===== src/rtl/off_chip_rx_pkg.sv =====
// Shared types and default constants for the off-chip serial frame aligner.
package off_chip_rx_pkg;

  typedef enum logic [1:0] {HUNT, VERIFY, LOCKED} state_t;

  localparam int          FRAME_W_D      = 16;
  localparam logic [15:0] SYNC_WORD_D    = 16'hBC5A;
  localparam int          LOCK_CNT_D     = 3;
  localparam int          SYNC_TIMEOUT_D = 8;

endpackage


===== src/rtl/off_chip_rx_shreg.sv =====
// Serial shift window plus frame-boundary counter; realign restarts the frame grid.
module off_chip_rx_shreg
  import off_chip_rx_pkg::*;
#(
  parameter int FRAME_W = FRAME_W_D
) (
  input  logic               clk,
  input  logic               rst,
  input  logic               serin,
  input  logic               realign,
  output logic [FRAME_W-1:0] sreg,
  output logic               boundary
);

  localparam int BW = $clog2(FRAME_W + 1);

  logic [BW-1:0] bit_cnt;

  // bit_cnt counts bits shifted in since the last boundary, so a full frame sits in sreg
  assign boundary = (bit_cnt == BW'(FRAME_W));

  always_ff @(posedge clk) begin
    if (rst) begin
      sreg    <= '0;
      bit_cnt <= '0;
    end else begin
      sreg <= {sreg[FRAME_W-2:0], serin};
      if (realign || boundary) bit_cnt <= BW'(1);
      else                     bit_cnt <= bit_cnt + BW'(1);
    end
  end

endmodule


===== src/rtl/off_chip_rx_aligner.sv =====
// Sync-word frame aligner: hunts, verifies over LOCK_CNT frames, then delivers payload
// frames until SYNC_TIMEOUT frames pass without a sync frame.
module off_chip_rx_aligner
  import off_chip_rx_pkg::*;
#(
  parameter int                 FRAME_W      = FRAME_W_D,
  parameter logic [FRAME_W-1:0] SYNC_WORD    = SYNC_WORD_D,
  parameter int                 LOCK_CNT     = LOCK_CNT_D,
  parameter int                 SYNC_TIMEOUT = SYNC_TIMEOUT_D
) (
  input  logic               clk160,
  input  logic               rst,
  input  logic               serin,
  output logic [FRAME_W-1:0] data_out,
  output logic               data_valid,
  output logic               locked,
  output logic [7:0]         lock_loss_cnt
);

  localparam int VW = $clog2(LOCK_CNT + 1);
  localparam int GW = $clog2(SYNC_TIMEOUT + 1);
  localparam logic [VW-1:0] VLAST = VW'(LOCK_CNT - 1);
  localparam logic [GW-1:0] GLAST = GW'(SYNC_TIMEOUT - 1);

  state_t             state;
  logic [VW-1:0]      vcnt;
  logic [GW-1:0]      gap;
  logic [FRAME_W-1:0] sreg;
  logic               boundary;
  logic               match;
  logic               realign;

  assign match   = (sreg == SYNC_WORD);
  assign realign = (state == HUNT) && match;

  off_chip_rx_shreg #(.FRAME_W(FRAME_W)) u_shreg (
    .clk      (clk160),
    .rst      (rst),
    .serin    (serin),
    .realign  (realign),
    .sreg     (sreg),
    .boundary (boundary)
  );

  always_ff @(posedge clk160) begin
    if (rst) begin
      state         <= HUNT;
      vcnt          <= '0;
      gap           <= '0;
      data_out      <= '0;
      data_valid    <= 1'b0;
      locked        <= 1'b0;
      lock_loss_cnt <= '0;
    end else begin
      data_valid <= 1'b0;
      unique case (state)
        HUNT: begin
          if (match) begin
            state <= VERIFY;
            vcnt  <= VW'(1);
          end
        end
        VERIFY: begin
          if (boundary) begin
            if (match) begin
              vcnt <= vcnt + VW'(1);
              if (vcnt == VLAST) begin
                state  <= LOCKED;
                locked <= 1'b1;
                gap    <= '0;
              end
            end else begin
              state <= HUNT;
              vcnt  <= '0;
            end
          end
        end
        LOCKED: begin
          if (boundary) begin
            // a sync frame on the timeout boundary takes priority and keeps lock
            if (match) begin
              gap <= '0;
            end else begin
              data_out   <= sreg;
              data_valid <= 1'b1;
              gap        <= gap + GW'(1);
              if (gap == GLAST) begin
                state  <= HUNT;
                locked <= 1'b0;
                if (lock_loss_cnt != 8'hFF) lock_loss_cnt <= lock_loss_cnt + 8'd1;
              end
            end
          end
        end
        default: state <= HUNT;
      endcase
    end
  end

endmodule


===== config.mk =====
export PLATFORM = ihp-sg13g2
export DESIGN_NAME = off_chip_rx_aligner
export DESIGN_NICKNAME = d
export VERILOG_FILES = /design/src/rtl/off_chip_rx_pkg.sv /design/src/rtl/off_chip_rx_shreg.sv /design/src/rtl/off_chip_rx_aligner.sv
export SDC_FILE = /design/constraint.sdc
export NUM_CORES = 1
export LEC_CHECK = 0
export BUFFER_PORTS_ARGS = -buffer_cell sg13g2_buf_2
export CAP_MARGIN = 20
export CORE_ASPECT_RATIO = 1.25
export CORE_MARGIN = 18
export CORE_UTILIZATION = 40
export CTS_CLUSTER_DIAMETER = 120
export DETAILED_ROUTE_END_ITERATION = 10
export RECOVER_POWER = 50
export SLEW_MARGIN = 10
export SYNTH_ARGS = -nofsm -noshare
export SYNTH_HDL_FRONTEND = slang
export SYNTH_SLANG_ARGS = --single-unit

===== constraint.sdc =====
create_clock -name clk160 -period 1.4 [get_ports clk160]
set_input_delay 0.28 -clock clk160 [delete_from_list [all_inputs] [get_ports clk160]]
set_output_delay 0.28 -clock clk160 [all_outputs]
set_load 0.05 [all_outputs]

==> flow_metrics.tcl, run 1 <==
set metrics [dict create \
    nWellTaps 0 \
    cp_cell_sequence "or4_1 > nor4_2 > o21ai_1 > buf_8 > or3_1 > a21oi_1" \
    port_buffers 28 \
    grt_remaining_overflow 0 \
    relSlewSlack_pct 89.5 \
    setup_viol 0 \
    grt_usage_pct 5.20 \
    core_um2 11300 \
    clock_latency_ns 0.23 \
    cts_resized 0 \
    viasPerCell 5.38 \
    fin_area_um2 5460 \
    htreeDepth 3 \
    path_clk_slew_ns 0.05 \
    min_path_type "in -> reg" \
    hold_ws_ns 0.196 \
    utilization_pct 48.3 \
    p_leak_nw 374 \
    min_period_ns 1.29 \
    grt_pass1_vias 2028 \
    end_kind "flip-flop" \
    n_antenna_cell 0 \
    clock_path_buffers 2 \
    syn-cell-area_um2 4690 \
    area_growth_pct 16.4 \
    worst_slack_ns 0.109 \
    ys_types 34 \
    die_width_um 133 \
    clock-root-buffer "buf_4" \
    die_h_um 157 \
    ant_nets 0 \
    cpPeakStageDelay_ns 0.27 \
    synth-seq-cells 55 \
    drc 0 \
    route.metal3.wl_mm 2.91 \
    fin_worst_skew_ns 0.00396 \
    dp.cells 357 \
    grt_use_metal3_pct 7.66 \
    globalRoutemetal4Util_pct 0 \
    wl_metal4_um 243 \
    postSynthCellCount 266 \
    busiest_layer "Metal2" \
    slowest_stage "or4_1" \
    fmax_mhz 775 \
    synth_top_cell_area_share_pct 57.5 \
    power.density_nw_per_um2 506 \
    synth-main-ff-cell "dfrbpq_1" \
    yosys_warnings 1 \
    slew_violations 0 \
    power.total_mw 2.76 \
    worst_ep_required_time_ns 1.51 \
    seq_area_frac_synth_pct 57.5 \
    hold_buffers 0 \
    crit_fanout 8 \
    vias 1974 \
    firstDrtPassIters 4 \
    cts_tree "built" \
    antenna_found_initial 0 \
    fin_crit_sh_pct 92.2 \
    post-place-ws_ns 0.124 \
    cts_inserted_buffers 9 \
    vdd_ir_drop_max_uv 5010 \
    row_count 31 \
    metal2_length_mm 4.29 \
    dieArea_um2 20900 \
    drv_fanout 0 \
    grt_util_metal2_pct 14.0 \
    fin_nets 371 \
    start_kind "flip-flop" \
    routed_wl_mm 7.44 \
    fin_cells 367 \
    cp.arrival_ns 1.40 \
    drive_gt1_share_pct 5.72 \
    grt_pass1_wl_mm 12.1 \
    synth.area.top_cells "dfrbpq_1, nand2_1, a21oi_1" \
    hold_viol_final 0 \
    seq_area_um2 2690 \
    ios 29 \
    grt_max_degree 9 \
    setup_tns_ns 0 \
    dp_hpwl_mm 5.80 \
    avgSynthCellArea_um2 17.6 \
    cts_setup_buffers 0 \
    cap_violations 0 \
    drt_iter0_drc 74 \
    status "finished, final reports clean" \
    wl_per_cell_um 20.3 \
    setup.worst_path.class "reg -> reg" \
    rsz0062_at_grt "no" \
    gp_congestion 0.456 \
    post_dp_cell_area_um2 5370 \
    multi_input_area_um2 1800 \
    cts_num_sinks 55 \
    yosys.area.top_type "dfrbpq_1" \
    nFillCells 697 \
    worst_pin_slew_ns 0.264 \
    start_util_pct 41.5 \
]
==> cell type report <==
cell class	instances	share of cell area (%)
clock buffer	9	2.39
tie	55	7.31
timing repair buffer	50	7.05
clock inverter	1	0.0997
inverter	9	0.897
sequential	55	49.4
multi-input combinational	188	32.9
==> worst paths after layout <==
path | startpoint | to | cells past startpoint | slack, ns
worst max-delay path | u_shreg.bit_cnt[1] | lock_loss_cnt[3] | 6 | 0.11
worst min-delay path | serin | u_shreg.sreg[0] | 2 | 0.20
worst max register to register | u_shreg.bit_cnt[1] | lock_loss_cnt[3] | 6 | 0.11
worst min register to register | u_shreg.sreg[14] | u_shreg.sreg[15] | 1 | 0.29
==> layout by cell type (no fill, tap or decap), types with 5 or more instances in the layout <==
cell type  synthesis  final
nor2_1            16     15
inv_1              9     10
nand4_1            7      7
buf_4              2      9
nand2b_1           5      5
nand2_1           46     46
o21ai_1           10     10
nor2b_1           23     23
a21oi_1           27     27
or4_1              5      5
buf_1              7     46
tiehi              1     55
dfrbpq_1          55     55
nand3_1           10     10
a221oi_1           5      5
==> Yosys cell counts, types with 2 or more instances <==
library cell and number:
a21oi_1 27, a221oi_1 5, and2_1 2, and4_1 3
buf_1 7, buf_2 2, buf_4 2, buf_8 2
dfrbpq_1 55, inv_1 9, nand2_1 46, nand2b_1 5
nand3_1 10, nand3b_1 2, nand4_1 7, nor2_1 16
nor2b_1 23, nor3_1 4, nor4_1 2, nor4_2 3
o21ai_1 10, or2_1 3, or3_1 4, or4_1 5
xnor2_1 3
==> critical path, delay by kind of cell (launching register included) <==
kind | cells | cell delay, ns
buf+inv | 1 | 0.13
simple gates | 3 | 0.56
flops | 1 | 0.23
compound gates | 2 | 0.24
==> cell families (layout without fill, tap and decap cells) <==
logic type | count (synthesis) | in the layout | share of synthesized area [%]
DFF | 55 | 55 | 57.5
muxes | 1 | 1 | 0.387
buffers and inverters | 22 | 69 | 4.14
other | 1 | 55 | 0.155
xor gates and xnor gates | 4 | 4 | 1.24
AOI/OAI and AO/OA | 45 | 45 | 9.52
and+or+nand+nor | 138 | 138 | 27.1
==> per-layer routing <==
| metal | part of all wire (%) | vias to the layer above |
|---|---|---|
| Metal1 | - | 1101 |
| Metal2 | 58 | 827 |
| Metal3 | 39 | 46 |
| Metal4 | 3.3 | 0 |
| Metal5 | 0 | - |
==> registers in the layout, summed over array words and instances, names as in the netlist <==
signal / cells
data_valid: 1
state: 2
u_shreg.sreg: 16
locked: 1
u_shreg.bit_cnt: 5
vcnt: 2
lock_loss_cnt: 8
data_out: 16
gap: 4
==> where the power goes <==
| part | internal [mW] | switching (mW) | total [mW] |
|---|---|---|---|
| Sequential | 2.13 | 0.00799 | 2.14 |
| Combinational | 0.0191 | 0.0433 | 0.0625 |
| Clock | 0.240 | 0.324 | 0.564 |
Note: power is estimated with default switching activity, not from simulation.
==> inputs of run 2 (changes only) <==
--- a/config.mk
+++ b/config.mk
@@ -7,8 +7,8 @@
 export LEC_CHECK = 0
 export BUFFER_PORTS_ARGS = -buffer_cell sg13g2_buf_2
 export CAP_MARGIN = 20
-export CORE_ASPECT_RATIO = 1.25
-export CORE_MARGIN = 18
+export CORE_ASPECT_RATIO = 0.5
+export CORE_MARGIN = 17
 export CORE_UTILIZATION = 40
 export CTS_CLUSTER_DIAMETER = 120
 export DETAILED_ROUTE_END_ITERATION = 10
==> run 2 against run 1 <==
Utilization increased by 2.0 points. Power rose by 11%. Register-to-register slack hardly changed. Combinational power decreased by 3.7%. Largest cell class unchanged. Flip-flop and latch count stayed put.
==> flow_metrics.tcl, run 2 (same netlist as run 1, synthesis figures left out) <==
set metrics [dict create \
    cpPeakStageDelay_ns 0.28 \
    worstRegToRegCells 5 \
    post-place-ws_ns 0.0924 \
    most-common-layout-cells "dfrbpq_1, tiehi, nand2_1" \
    rsz0062_at_grt "no" \
    drive_gt1_share_pct 6.30 \
    fin_nets 369 \
    slew_violations 0 \
    relSlewSlack_pct 90.6 \
    wl_per_cell_um 20.3 \
    routed_wl_mm 7.41 \
    grt_max_degree 9 \
    vdd_ir_drop_max_uv 4580 \
    port_buffers 28 \
    setup_tns_ns 0 \
    fin_crit_sh_pct 92.1 \
    p_leak_nw 360 \
    ant_nets 0 \
    dp_hpwl_mm 5.76 \
    cts_tree "built" \
    setup.worst_path.class "reg -> reg" \
    worst_pin_slew_ns 0.236 \
    hold_buffers 0 \
    power.total_mw 3.05 \
    cts_setup_buffers 0 \
    rrSetupSlack_ns 0.11 \
    slowest_stage "or4_1" \
    fin_worst_skew_ns 0.00393 \
    r2r_start "u_shreg.bit_cnt[0]" \
    htreeDepth 3 \
    regToRegEndpoint "gap[2]" \
    viasPerCell 5.50 \
    hold_viol_final 0 \
    fmax_mhz 776 \
    cpMostUsedCell "or4_1" \
    power.density_nw_per_um2 554 \
    drt_iter0_drc 86 \
    n_antenna_cell 0 \
    cap_violations 0 \
    crit_fanout 7 \
    drv_fanout 0 \
    area_growth_pct 17.6 \
    firstDrtPassIters 4 \
    cp_cell_sequence "or4_1 > or2_1 > a21o_1 > or4_1 > o21ai_1" \
    grt_remaining_overflow 0 \
    grt_usage_pct 5.15 \
    setup_viol 0 \
    row_count 19 \
    clock_latency_ns 0.18 \
    multi_input_area_um2 1790 \
    min_from "serin" \
    path_clk_slew_ns 0.03 \
    status "finished, final reports clean" \
    seq_area_um2 2690 \
    cp.arrival_ns 1.33 \
    ios 29 \
    top_regs "data_out (16), u_shreg.sreg (16), lock_loss_cnt (8)" \
    worst_slack_ns 0.111 \
    clock-root-buffer "buf_8" \
    worst_ep_required_time_ns 1.44 \
    die_width_um 187 \
    vias 2006 \
    cts_num_sinks 55 \
    cp-startpoint "u_shreg.bit_cnt[0]" \
    grt_pass1_wl_mm 12.1 \
    nFillCells 627 \
    min_path_type "in -> reg" \
    nWellTaps 0 \
    dieArea_um2 20700 \
    min_period_ns 1.29 \
    grt_pass1_vias 2021 \
    crit_end "gap[2]" \
    drc 0 \
    cts_inserted_buffers 9 \
    end_kind "flip-flop" \
    die_h_um 111 \
    antenna_found_initial 0 \
    core_um2 11000 \
    gp_congestion 0.465 \
    start_kind "flip-flop" \
    start_util_pct 42.8 \
    clock_path_buffers 2 \
]
run 2: how the worst min path moves through the flow:
stage,end,cells past startpoint
after floorplan,u_shreg.sreg[3],1
after global placement,u_shreg.sreg[4],1
after detailed placement,u_shreg.sreg[4],1
after CTS,u_shreg.sreg[0],2
after global routing,u_shreg.sreg[0],2
final,u_shreg.sreg[0],2
run 2: per-layer routing:
metal   share of wire [%]  global-route usage (%)  routed length (um)  up-vias
Metal1                  -                       -                   -     1101
Metal2                 56                    12.5                4180      875
Metal3                 42                    8.33                3100       30
Metal4                1.7                   0.151                 124        0
Metal5                  0                       0                   0        -
run 2: layout make-up:
class	instances	area share, %
clock buffer	9	3.85
clock inverter	1	0.0987
inverter	9	0.888
multi-input combinational	188	32.5
sequential	55	48.9
tie	55	7.24
timing repair buffer	48	6.55
run 2: repair_timing:
item	4_1_cts	5_1_grt
endpoints found under the setup margin	0	7
hold endpoints to repair	0	0
gates resized for setup	0	1
run 2: metrics by stage:
step	utilization, %	area (um2)	cells	hold WS, ns
finish	50.3	5510	365	0.252
global route	50.3	5510	365	0.227
CTS	50.7	5560	365	0.242
detailed placement	48.7	5340	355	0.278
global placement	48.7	5340	355	0.276
floorplan	-	5080	320	0.265
run 2: power by group:
group	internal [mW]	total, mW	switching, mW
registers	2.14	2.15	0.00921
logic	0.0181	0.0602	0.0421
clock network	0.475	0.846	0.370
run 2: critical path, delay by kind of cell (launching register included):
family / cells / cell delay, ns
and+or+nand+nor: 3 / 0.65
AOI/OAI and AO/OA: 2 / 0.25
DFF: 1 / 0.24
